**config.mk**
```make
export PLATFORM = ihp-sg13g2
export DESIGN_NAME = serial_add_controller
export DESIGN_NICKNAME = d
export VERILOG_FILES = /design/src/rtl/serial_add_controller.sv
export SDC_FILE = /design/constraint.sdc
export NUM_CORES = 1
export LEC_CHECK = 0
export BUFFER_PORTS_ARGS = -buffer_cell sg13g2_buf_2
export CAP_MARGIN = 20
export CORE_UTILIZATION = 55
export CTS_CLUSTER_DIAMETER = 40
export CTS_CLUSTER_SIZE = 5
export DETAILED_ROUTE_END_ITERATION = 6
export HOLD_SLACK_MARGIN = 0.08
export PLACE_DENSITY = 0.8
export SYNTH_ARGS = -nofsm -noshare
export SYNTH_HDL_FRONTEND = slang
export SYNTH_HIERARCHICAL = 1
export SYNTH_SLANG_ARGS = --single-unit
```
**constraint.sdc**
```tcl
create_clock -name clk_in -period 1.7 [get_ports clk_in]
set_clock_uncertainty 0.2 [all_clocks]
set_input_delay 0.34 -clock clk_in [delete_from_list [all_inputs] [get_ports clk_in]]
set_output_delay 0.34 -clock clk_in [all_outputs]
set_load 0.03 [all_outputs]
```
**src/rtl/serial_add_controller.sv**
```systemverilog
// Bit-serial add/subtract sequencer: one full-adder cell, LSB first,
// carry held in a flop between bits, result reported with a done pulse.
module bitAdder (
  input  logic A_in,
  input  logic B_in,
  input  logic Carry_in,
  output logic Sum_out,
  output logic Carry_out
);
  assign Sum_out   = A_in ^ B_in ^ Carry_in;
  assign Carry_out = (A_in & B_in) | (Carry_in & (A_in ^ B_in));
endmodule

module serial_add_controller #(
  parameter int WIDTH = 8
) (
  input  logic             clk_in,
  input  logic             reset_in,
  input  logic             start_in,
  input  logic             sub_in,
  input  logic [WIDTH-1:0] A_in,
  input  logic [WIDTH-1:0] B_in,
  output logic             busy_out,
  output logic             done_out,
  output logic [WIDTH-1:0] Sum_out,
  output logic             Carry_out,
  output logic             Overflow_out
);
  localparam int CW = (WIDTH > 2) ? $clog2(WIDTH) : 1;
  localparam logic [CW-1:0] LAST = CW'(WIDTH - 1);

  typedef enum logic [1:0] {
    IDLE = 2'd0,
    RUN  = 2'd1,
    DONE = 2'd2
  } state_t;

  state_t           state_q, state_d;
  logic [WIDTH-1:0] a_q, a_d;
  logic [WIDTH-1:0] b_q, b_d;
  logic [WIDTH-2:0] res_q, res_d;
  logic [CW-1:0]    cnt_q, cnt_d;
  logic             cy_q, cy_d;
  logic [WIDTH-1:0] sum_q, sum_d;
  logic             carry_q, carry_d;
  logic             ovf_q, ovf_d;

  logic             cell_s;
  logic             cell_co;
  logic [WIDTH-1:0] shifted;

  bitAdder u_cell (
    .A_in      (a_q[0]),
    .B_in      (b_q[0]),
    .Carry_in  (cy_q),
    .Sum_out   (cell_s),
    .Carry_out (cell_co)
  );

  assign shifted = {cell_s, res_q};

  always_ff @(posedge clk_in or posedge reset_in) begin
    if (reset_in) begin
      state_q <= IDLE;
      a_q     <= '0;
      b_q     <= '0;
      res_q   <= '0;
      cnt_q   <= '0;
      cy_q    <= 1'b0;
      sum_q   <= '0;
      carry_q <= 1'b0;
      ovf_q   <= 1'b0;
    end else begin
      state_q <= state_d;
      a_q     <= a_d;
      b_q     <= b_d;
      res_q   <= res_d;
      cnt_q   <= cnt_d;
      cy_q    <= cy_d;
      sum_q   <= sum_d;
      carry_q <= carry_d;
      ovf_q   <= ovf_d;
    end
  end

  always_comb begin
    state_d = state_q;
    a_d     = a_q;
    b_d     = b_q;
    res_d   = res_q;
    cnt_d   = cnt_q;
    cy_d    = cy_q;
    sum_d   = sum_q;
    carry_d = carry_q;
    ovf_d   = ovf_q;
    unique case (state_q)
      IDLE: begin
        if (start_in) begin
          a_d     = A_in;
          b_d     = sub_in ? ~B_in : B_in;
          cy_d    = sub_in;
          cnt_d   = '0;
          state_d = RUN;
        end
      end
      RUN: begin
        res_d = shifted[WIDTH-1:1];
        a_d   = a_q >> 1;
        b_d   = b_q >> 1;
        cy_d  = cell_co;
        cnt_d = cnt_q + 1'b1;
        if (cnt_q == LAST) begin
          // cy_q is the carry into the MSB on this last bit
          sum_d   = shifted;
          carry_d = cell_co;
          ovf_d   = cy_q ^ cell_co;
          state_d = DONE;
        end
      end
      DONE:    state_d = IDLE;
      default: state_d = IDLE;
    endcase
  end

  always_comb begin
    busy_out     = (state_q != IDLE);
    done_out     = (state_q == DONE);
    Sum_out      = sum_q;
    Carry_out    = carry_q;
    Overflow_out = ovf_q;
  end
endmodule

```
======== Word-level counts from Yosys, hierarchy flattened ========
Index checks and enable logic that the tools add are counted.
cells by class
  $add $sub $neg .......................... 1
  $mul .................................... 0
  div/mod/pow operators ................... 0
  order comparisons ....................... 0
  equality and inequality tests ........... 5
  shifts and indexed selects .............. 0
  muxes and demuxes ....................... 12
  bitwise gates (word level) .............. 7
  reductions and logical operators ........ 6
operators with widths
  operator             number
  $pmux 8 s2           2
  $mux 8               3
  $not 8->8            1
  $pmux 3 s2           1
  $reduce_and 2->1     3
  $mux 2               2
  $ne 2x2->1 const B   2
  $pmux 2 s2           1
  $reduce_bool 2->1    2
  $add 3x1->3 const B  1
  $eq 3x3->1 const B   1
  $mux 3               1
  $xor 1x1->1          3
  $and 1x1->1          2
  $eq 2x1->1 const B   1
  $eq 2x2->1 const B   1
  $logic_not 2->1      1
  $pmux 1 s2           1
  $mux 1               1
  $or 1x1->1           1
word-level totals
  flip-flop bits (word level) ............. 39
  latch bits .............................. 0
  memory bits (writable) .................. 0
  bits in read-only memories .............. 0
  bits of input ports ..................... 20
  output and inout port bits .............. 12
  word-level logic and storage cells ...... 40
  memories kept ........................... 0

======== Depth between registers and ports, before layout ========
Gate-level depths: netlist of run 1.
  word-level depth ........................ 4
  depth in mapped cells ................... 5
  gate-level depth less buffers ........... 4

======== Modules after synthesis ========
Netlist of run 1, hierarchy kept.
by module, submodules not included
  module                 instances  cells each  area each (sq um)  seq. area each (sq um)
  serial_add_controller  1          167         3305.5             1910.6
  bitAdder               1          5           52.6               0.0

======== Least setup slack after synthesis of run 1 ========
OpenSTA, ideal clock, no wires.
  path type ............................... register to output
  start ................................... reg state_q[1]
  end ..................................... out done_out
  arrival time ............................ 0.694 ns
  required time ........................... 1.160 ns
  path slack .............................. 0.466 ns
  cell stages (with the launch flop) ...... 4
  path through ............................ dfrbpq_1 buf_2 buf_1 nor2b_1
between the ends
  word-level cells in the longest chain between the ends .. 1
RTL lines
  what                      RTL line  RTL
  start: declaration        38        state_t state_q, state_d;
  start signal: assignment  74        state_q <= state_d;
  $eq 2x2->1                127       done_out = (state_q == DONE);
  end: declaration          24        output logic done_out,
No other way between the ends.

======== Worst setup path in the final report of run 1 ========
  start ................................... reg state_q[0]
  end ..................................... out done_out
Same word-level chain as after synthesis.

==> results of run 1 <==
-- report_power, final --
group,switching [uW],internal [uW]
clock,194,195
sequential,159,1760
combinational,413,402
-- stage by stage --
| stage | worst slack [ns] | area [um2] | power [uW] | hold WS, ns | std cells |
|---|---|---|---|---|---|
| detailed placement | 0.389 | 3660 | 2760 | 0.0888 | 210 |
| finish | 0.191 | 3800 | 3130 | 0.102 | 220 |
| global placement | 0.421 | 3660 | 2720 | 0.0825 | 210 |
| global route | 0.109 | 3800 | 3300 | 0.0962 | 220 |
| floorplan | 0.273 | 3360 | 2530 | 0.0697 | 172 |
| CTS | 0.184 | 3800 | 3150 | 0.0960 | 220 |
-- metal layers --
| layer | up-vias | GRT usage | wire length (um) |
|---|---|---|---|
| Metal5 | - | 0 | 0 |
| Metal1 | 724 | - | - |
| Metal4 | 0 | 0 | 81 |
| Metal2 | 605 | 0.156 | 2860 |
| Metal3 | 21 | 0.104 | 2450 |
-- critical path, cell delays in order, from the launching register on --
cell and delay [ns]:
dfrbpq_1 0.23, buf_1 0.18, buf_1 0.17, nor2b_1 0.05, buf_2 0.11
-- final timing paths --
check                      cells past startpoint          to        from  slack (ns)
setup / recovery                               4    done_out  state_q[0]        0.19
hold / removal                                 2      a_q[4]      a_q[4]        0.10
setup reg to reg                               4  Sum_out[2]  state_q[0]        0.38
hold reg to reg                                2      a_q[4]      a_q[4]        0.10
max in group asynchronous                      4    res_q[2]    reset_in        0.64
min in group asynchronous                      2        cy_q    reset_in        0.27
-- state kept, by name (all words and copies together), names as in the netlist --
signal and flops:
res_q 7, cnt_q 3, Carry_out 1, cy_q 1, Overflow_out 1, Sum_out 8
a_q 8, state_q 2, b_q 8
-- Yosys cell counts --
cell | instances | share of area
xnor2_1 | 3 | 0.013
buf_1 | 10 | 0.022
nor2b_1 | 10 | 0.027
a22oi_1 | 8 | 0.026
buf_2 | 2 | 0.0054
dfrbpq_1 | 39 | 0.57
nor2b_2 | 1 | 0.0038
and3_2 | 1 | 0.0038
nand2_1 | 6 | 0.013
xor2_1 | 8 | 0.035
mux2_1 | 19 | 0.10
a21oi_1 | 3 | 0.0081
o21ai_1 | 31 | 0.084
or2_1 | 1 | 0.0027
nand3b_1 | 3 | 0.011
nand3_1 | 14 | 0.038
and2_1 | 2 | 0.0054
inv_1 | 4 | 0.0065
buf_8 | 2 | 0.014
nor2_1 | 5 | 0.011
-- logic make-up (layout without fill, tap and decap cells) --
logic type      after synthesis  after routing
simple gates                 43             43
flops                        39             39
mux                          19             19
buf+inv                      18             66
compound gates               42             42
xor+xnor                     11             11
-- cell type report --
type / instances / area, um2 / share of cell area
sequential: 39 / 1910 / 0.503
multi-input combinational: 115 / 1290 / 0.339
timing repair buffer: 52 / 441 / 0.116
clock buffer: 9 / 131 / 0.0344
inverter: 4 / 21.8 / 0.00573
clock inverter: 1 / 5.44 / 0.00143
==> impl_metrics.ini, run 1 <==
[placed_design]
gp_congestion = 0.487
post-dp-hpwl_um = 4120
port_buffers = 31

[critical_path]
crit_path_start_kind = flop
required_ns = 1.16
critPathMaxFanout = 8
crit_arrival_ns = 0.97
critical_path_class = reg -> out
endpoint_kind = primary output

[die]
die_w_um = 113
num_rows = 20
initial_core_util = 0.571
nWellTaps = 0
io_pins = 32
coreArea_mm2 = 0.00588
die_area_mm2 = 0.0128
fp.dieH_um = 113

[clock_tree]
h-tree-depth = 3
insertion_delay_ns = 0.23
cts-root-buf = buf_4
clk_pin_slew_ns = 0.04
holdBufCountCts = 0
cts_tree = built
ctsResizeCount = 0
cts_buffers = 9
post-cts-setup-buffers = 0
clock_path_buffers = 2
cts_sinks = 39

[power_and_ir_drop]
power_density_mw_per_mm2 = 823
cellLeakagePower_uw = 0.154
peakVddDrop_v = 0.00571

[detailed_routing]
num_vias = 1350
drt-total-wl_um = 5400
wl_per_cell_um = 24.5
ant_nets = 0
via_per_inst = 6.14
drtIter0Drc = 73
dr.pass1.iters = 4
drc_errors = 0

[finish]
final_nets = 241
final_cell_mix = 39 x dfrbpq_1, 35 x buf_2, 31 x o21ai_1
syn_to_final_growth_pct = 13.1
final_common_cell = dfrbpq_1
final_layout_size_suffix_gt1_frac = 0.209
fillers = 283
final_core_util = 0.646
antenna_cells = 0

[sta]
drv_slew = 0
post-route-period-util = 0.887
hold_viol = 0
rsz0062_at_grt = no
max_freq_mhz = 663
slew-limit-headroom = 0.912
fin_crit_ns = 1.51
worst_pin_slew_ns = 0.220
tns_ns = 0
drv_fanout = 0
finalSetupViolations = 0

[global_routing]
first_global_vias = 1460
grt_max_degree = 9
grt_usage = 0.0637
grt_pass1_wl_um = 8680
overflow = 0
antenna_found_initial = 0

[yosys]
synth_mux_area_frac = 0.103
ys_ff_latch = 39
synth_compound_gate_area_share = 0.118
synth.distinct_cells = 20
synthSimpleGateAreaFrac = 0.116
synth_comb_area_leader = compound AO/OA/AOI/OAI gates
syn_nets = 192
synthesis.area_mm2 = 0.00336
yosysWarnings = 4
syn_inst = 172
syn_avg_cell_area_um2 = 19.5
seq_area_frac_synth = 0.569
synthXorXnorAreaFrac = 0.0475

[min_path]
hp-class = reg -> reg

[job]
maxCapViolCount = 0

[run_status]
status = complete, no violations
No activity file was read; power rests on OpenSTA's default activity.
==> inputs of run 2 (changes only) <==
--- a/config.mk
+++ b/config.mk
@@ -5,6 +5,7 @@
 export SDC_FILE = /design/constraint.sdc
 export NUM_CORES = 1
 export LEC_CHECK = 0
+export ABC_AREA = 1
 export BUFFER_PORTS_ARGS = -buffer_cell sg13g2_buf_2
 export CAP_MARGIN = 20
 export CORE_UTILIZATION = 55
@@ -12,7 +13,7 @@
 export CTS_CLUSTER_SIZE = 5
 export DETAILED_ROUTE_END_ITERATION = 6
 export HOLD_SLACK_MARGIN = 0.08
-export PLACE_DENSITY = 0.8
+export PLACE_DENSITY = 0.79
 export SYNTH_ARGS = -nofsm -noshare
 export SYNTH_HDL_FRONTEND = slang
 export SYNTH_HIERARCHICAL = 1
==> run 2 against run 1 <==
Compared with the run above: count of clock-buffer cells in the layout did not move; sequential share of layout area shrank 2.2 points; wire length shrank 0.96%; combinational power grew 29%; cell count up 28%; area after synthesis increased by 5.3%; clock power about the same.
==> impl_metrics.ini, run 2 <==
[sta]
slew-limit-headroom = 0.908
finalSetupViolations = 0
worst_pin_slew_ns = 0.230
post-route-period-util = 0.734
whs_ns = 0.0870
hold_viol = 0
rsz0062_at_grt = no
fin_crit_ns = 1.25
max_freq_mhz = 801
drv_slew = 0
finalWorstSetupSlack_ns = 0.452
tns_ns = 0
drv_fanout = 0

[yosys]
syn_inst = 231
ys_ff_latch = 39
synth_top_area_cell = dfrbpq_1
ys.flop_type = dfrbpq_1
syn_avg_cell_area_um2 = 15.3
synth_top_cell_area_share = 0.540
seq_area_frac_synth = 0.540
synth.distinct_cells = 19
synth.area.top_cells = dfrbpq_1 54%, nand2_1 24%, xnor2_1 3.3%
synthesis.area_mm2 = 0.00354
synthMostInstantiatedCell = nand2_1
post_synth_most_frequent_cells = 119 x nand2_1, 39 x dfrbpq_1, 11 x inv_1
yosysWarnings = 4
syn_nets = 251

[global_routing]
antenna_found_initial = 0
grt_max_degree = 9
grt_usage = 0.0603
overflow = 0
first_global_vias = 1498
grt_pass1_wl_um = 9010

[placed_design]
post-dp-hpwl_um = 4170
gp_congestion = 0.471
place_ws_ns = 0.357
placedCellCount = 271
port_buffers = 31

[detailed_routing]
ant_nets = 0
wl_per_cell_um = 19.0
wl_metal3_um = 2290
drc_errors = 0
via_per_inst = 5.14
drt-total-wl_um = 5340
num_vias = 1449
dr.pass1.iters = 4
wl_metal2_um = 2980
drtIter0Drc = 65
wl_metal4_um = 73

[clock_tree]
insertion_delay_ns = 0.22
clock_path_buffers = 2
h-tree-depth = 3
cts_sinks = 39
cts-root-buf = buf_4
cts_tree = built
clk_pin_slew_ns = 0.04
cts_buffers = 9
ctsResizeCount = 0
post-cts-setup-buffers = 0
holdBufCountCts = 0

[die]
initial_core_util = 0.587
coreArea_mm2 = 0.00602
num_rows = 20
fp.dieH_um = 115
die_area_mm2 = 0.0133
io_pins = 32
nWellTaps = 0
die_w_um = 115

[finish]
layoutNonFillerInstCount = 282
final_nets = 303
final_common_cell = nand2_1
final_layout_size_suffix_gt1_frac = 0.163
antenna_cells = 0
syn_to_final_growth_pct = 12.2
final_cell_mix = 119 x nand2_1, 39 x dfrbpq_1, 31 x buf_2

[min_path]
min_to = Sum_out[0]
hp-class = reg -> reg
min_from = Sum_out[0]
min_delay_path_depth = 2

[critical_path]
reg2reg_from = cnt_q[0]
crit_family = simple AND/OR/NAND/NOR gates
critPathMaxFanout = 8
max_stage_delay_ns = 0.22
cpMostUsedCell = nand2_1
ff2ff_setup_slack_ns = 0.45
endpoint_kind = flop
worstPathCellList = nand3_1 > nor2_2 > inv_2 > buf_1 > nand2_1 > nand2_1
crit_path_start_kind = flop
crit_arrival_ns = 1.14
critical_path_class = reg -> reg
reg2regPathDepth = 6
cp_slowest_cell = dfrbpq_1
required_ns = 1.59
regToRegEndpoint = Sum_out[2]
worst-path-buf-inv = 2

[power_and_ir_drop]
power_density_mw_per_mm2 = 864
cellLeakagePower_uw = 0.149
peakVddDrop_v = 0.0168

[job]
maxCapViolCount = 0

[run_status]
status = complete, no violations
[run 2: worst max-delay path by stage]
stage	from	endpoint	slack, ns	depth (start not counted)
3_5_place_dp	start_in	b_q[5]	0.36	7
3_3_place_gp	start_in	b_q[3]	0.38	7
2_1_floorplan	reset_in	Carry_out	0.27	1
6_report	cnt_q[0]	Sum_out[2]	0.45	6
5_1_grt	cnt_q[0]	Sum_out[7]	0.32	6
4_1_cts	cnt_q[0]	Sum_out[2]	0.44	6
[run 2: logic make-up (layout without fill, tap and decap cells)]
kind of cell,after synthesis,count (layout),share of synthesized area
simple gates,143,143,0.305
flops,39,39,0.540
buf+inv,24,75,0.0626
compound gates,10,10,0.0256
xor+xnor,10,10,0.0410
mux,5,5,0.0256
[run 2: tightest hold or removal path, stage by stage (launching register included)]
cell      delay [ns]
dfrbpq_1        0.18
nand2_1         0.04
nand2_1         0.04
[run 2: stage by stage]
stage	power, uW	utilization	instance area [um2]
global placement	3040	0.634	3820
CTS	3460	0.656	3950
finish	3430	0.659	3970
global route	3670	0.659	3970
floorplan	2830	-	3540
detailed placement	3070	0.634	3820
[run 2: power by group]
part / switching (uW) / total [uW] / internal [uW]
sequential: 161 / 1990 / 1830
combinational: 601 / 1050 / 453
clock: 194 / 389 / 196
total: 955 / 3430 / 2470
[run 2: area by class of cell]
class                   count  area (um2)
flip-flops and latches     39        1910
clock buffers               9         131
fillers                   317        2050
multi-input cells         168        1410
repair buffers             51         435
clock inverters             1        5.44
inverters                  14        81.6
[run 2: metal layers]
layer	vias to the layer above	part of all wire	track usage
Metal2	607	0.56	0.156
Metal1	830	-	-
Metal5	-	0	0
Metal3	12	0.43	0.0935
Metal4	0	0.014	0
==> inputs of run 3 (changes only) <==
--- a/config.mk
+++ b/config.mk
@@ -8,12 +8,12 @@
 export ABC_AREA = 1
 export BUFFER_PORTS_ARGS = -buffer_cell sg13g2_buf_2
 export CAP_MARGIN = 20
-export CORE_UTILIZATION = 55
+export CORE_UTILIZATION = 51
 export CTS_CLUSTER_DIAMETER = 40
 export CTS_CLUSTER_SIZE = 5
 export DETAILED_ROUTE_END_ITERATION = 6
 export HOLD_SLACK_MARGIN = 0.08
-export PLACE_DENSITY = 0.79
+export PLACE_DENSITY = 0.77
 export SYNTH_ARGS = -nofsm -noshare
 export SYNTH_HDL_FRONTEND = slang
 export SYNTH_HIERARCHICAL = 1
==> constraint.sdc (replaced) <==
create_clock -name clk_in -period 1 [get_ports clk_in]
set_clock_uncertainty 0.2 [all_clocks]
set_input_delay 0.2 -clock clk_in [delete_from_list [all_inputs] [get_ports clk_in]]
set_output_delay 0.2 -clock clk_in [all_outputs]
set_load 0.03 [all_outputs]
==> run 3 against run 2 <==
Compared with the run above: combinational power increased to 2.6 times the previous value; register-to-register slack got worse by 0.58 ns; utilization increased by 7.7 points; die area increased by 5.4%; critical path depth increased by 1; first-iteration DRC count increased by 49%; worst hold slack got worse by 0.0031 ns; setup slack got worse by 0.58 ns; count of clock-buffer cells in the layout unchanged; the run now ends with negative setup slack unresolved; design area increased by 21%; highest routed layer unchanged; sequential power increased by 69%; fmax increased by 11%.
==> impl_metrics.ini, run 3 (same netlist as run 2, synthesis figures left out) <==
[sta]
drv_fanout = 0
slew-limit-headroom = 0.912
fin_crit_ns = 1.13
hold_viol = 0
finalWorstSetupSlack_ns = -0.129
finalSetupViolations = 40
drv_slew = 0
max_freq_mhz = 886
rsz0062_at_grt = yes
whs_ns = 0.0838
post-route-period-util = 1.13
worst_pin_slew_ns = 0.220

[detailed_routing]
drtIter0Drc = 97
wl_per_cell_um = 21.4
dr.pass1.iters = 4
ant_nets = 0
drc_errors = 0
num_vias = 1753
drt-total-wl_um = 7060
via_per_inst = 5.31

[placed_design]
port_buffers = 31
placedCellCount = 294
post-dp-hpwl_um = 4720
gp_congestion = 0.471
postPlaceCellArea_mm2 = 0.00411

[die]
coreArea_mm2 = 0.00655
die_area_mm2 = 0.0140
die_w_um = 118
io_pins = 32
nWellTaps = 0
initial_core_util = 0.540
num_rows = 21
fp.dieH_um = 118

[global_routing]
grt_max_degree = 9
antenna_found_initial = 0
first_global_vias = 1785
grt_pass1_wl_um = 11100
grt_usage = 0.0703
overflow = 0

[power_and_ir_drop]
p_total_uw = 6730
switching_power_uw = 1960
sequentialPowerShare = 0.501
p_int_uw = 4780
cellLeakagePower_uw = 0.152
p_clk_frac = 0.101
p_comb_frac = 0.398
peakVddDrop_v = 0.0149
swShare = 0.291
power_density_mw_per_mm2 = 1400

[finish]
final_cell_mix = 112 x nand2_1, 42 x buf_2, 35 x dfrbpq_1
final_nets = 351
final_common_cell = nand2_1
fillers = 279
layoutNonFillerInstCount = 330
final_layout_size_suffix_gt1_frac = 0.285
syn_to_final_growth_pct = 36.3
antenna_cells = 0
fin_area_mm2 = 0.00482
final_core_util = 0.736

[clock_tree]
cts_tree = built
clk_pin_slew_ns = 0.04
h-tree-depth = 3
cts_buffers = 9
cts_sinks = 39
cts-root-buf = buf_4
insertion_delay_ns = 0.23
clock_path_buffers = 2

[job]
maxCapViolCount = 0

[run_status]
status = finished, violations left
violations = negative setup slack

[critical_path]
crit_arrival_ns = 1.04
crit_path_start_kind = flop
critPathMaxFanout = 5
ff2ff_setup_slack_ns = -0.13
endpoint_kind = flop
required_ns = 0.91
critical_path_class = reg -> reg

[min_path]
hp-class = reg -> reg
-- run 3: changes by cell type in the layout (fill, tap and decap cells not counted), moves of 7 or more --
cell           before  now
buf_8               0   16
dlygate4sd3_1       1   17
buf_2              31   42
nand2_1           119  112
nand2_2             2    9
-- run 3: worst max-delay path: stages, from the launching register on --
cell,delay (ns)
dfrbpq_2,0.22
buf_1,0.10
nand2_2,0.09
nor2_2,0.15
inv_4,0.06
buf_2,0.09
nand2_1,0.05
nand2_1,0.05
-- run 3: worst paths after layout --
check,from,end,cells after the start
worst max-delay path,state_q[0],Overflow_out,7
worst min-delay path,Sum_out[0],Sum_out[0],2
worst max register to register,state_q[0],Overflow_out,7
worst min register to register,Sum_out[0],Sum_out[0],2
max in group asynchronous,reset_in,res_q[6],3
min in group asynchronous,reset_in,a_q[0],3
-- run 3: metal layers --
metal | part of all wire | track usage | wire length [um] | vias up
Metal3 | 0.37 | 0.0973 | 2650 | 43
Metal2 | 0.59 | 0.197 | 4190 | 777
Metal5 | 0 | 0 | 0 | -
Metal1 | - | - | - | 933
Metal4 | 0.032 | 0 | 223 | 0
-- run 3: cell type report --
| type | count | area [um2] | share of cell area |
|---|---|---|---|
| inverters | 14 | 94.3 | 0.0196 |
| multi-input cells | 168 | 1460 | 0.302 |
| repair buffers | 99 | 1220 | 0.253 |
| clock inverters | 1 | 5.44 | 0.00113 |
| flip-flops and latches | 39 | 1920 | 0.398 |
| clock buffers | 9 | 131 | 0.0271 |
-- run 3: power groups by stage --
stage	combinational [uW]	sequential, uW	clock, uW
floorplan	1330	3480	0
global placement	2080	3350	0
detailed placement	2160	3370	0
CTS	2410	3360	682
global route	2940	3420	750
finish	2680	3370	679
-- run 3: metrics by stage --
step,setup WS [ns],TNS (ns)
after CTS,-0.112,-1.98
after detailed placement,-0.0792,-1.03
final,-0.129,-3.14
after global routing,-0.197,-5.65
after floorplan,0.0247,0
after global placement,-0.0522,-0.629
-- run 3: what timing repair did --
item | 4_1_cts | 5_1_grt
setup buffers | 7 | 4
pin swaps | 6 | 7
gates resized for setup | 25 | 22
endpoints found under the setup margin | 36 | 41
hold buffers | 17 | 0
hold endpoints to repair | 20 | 0
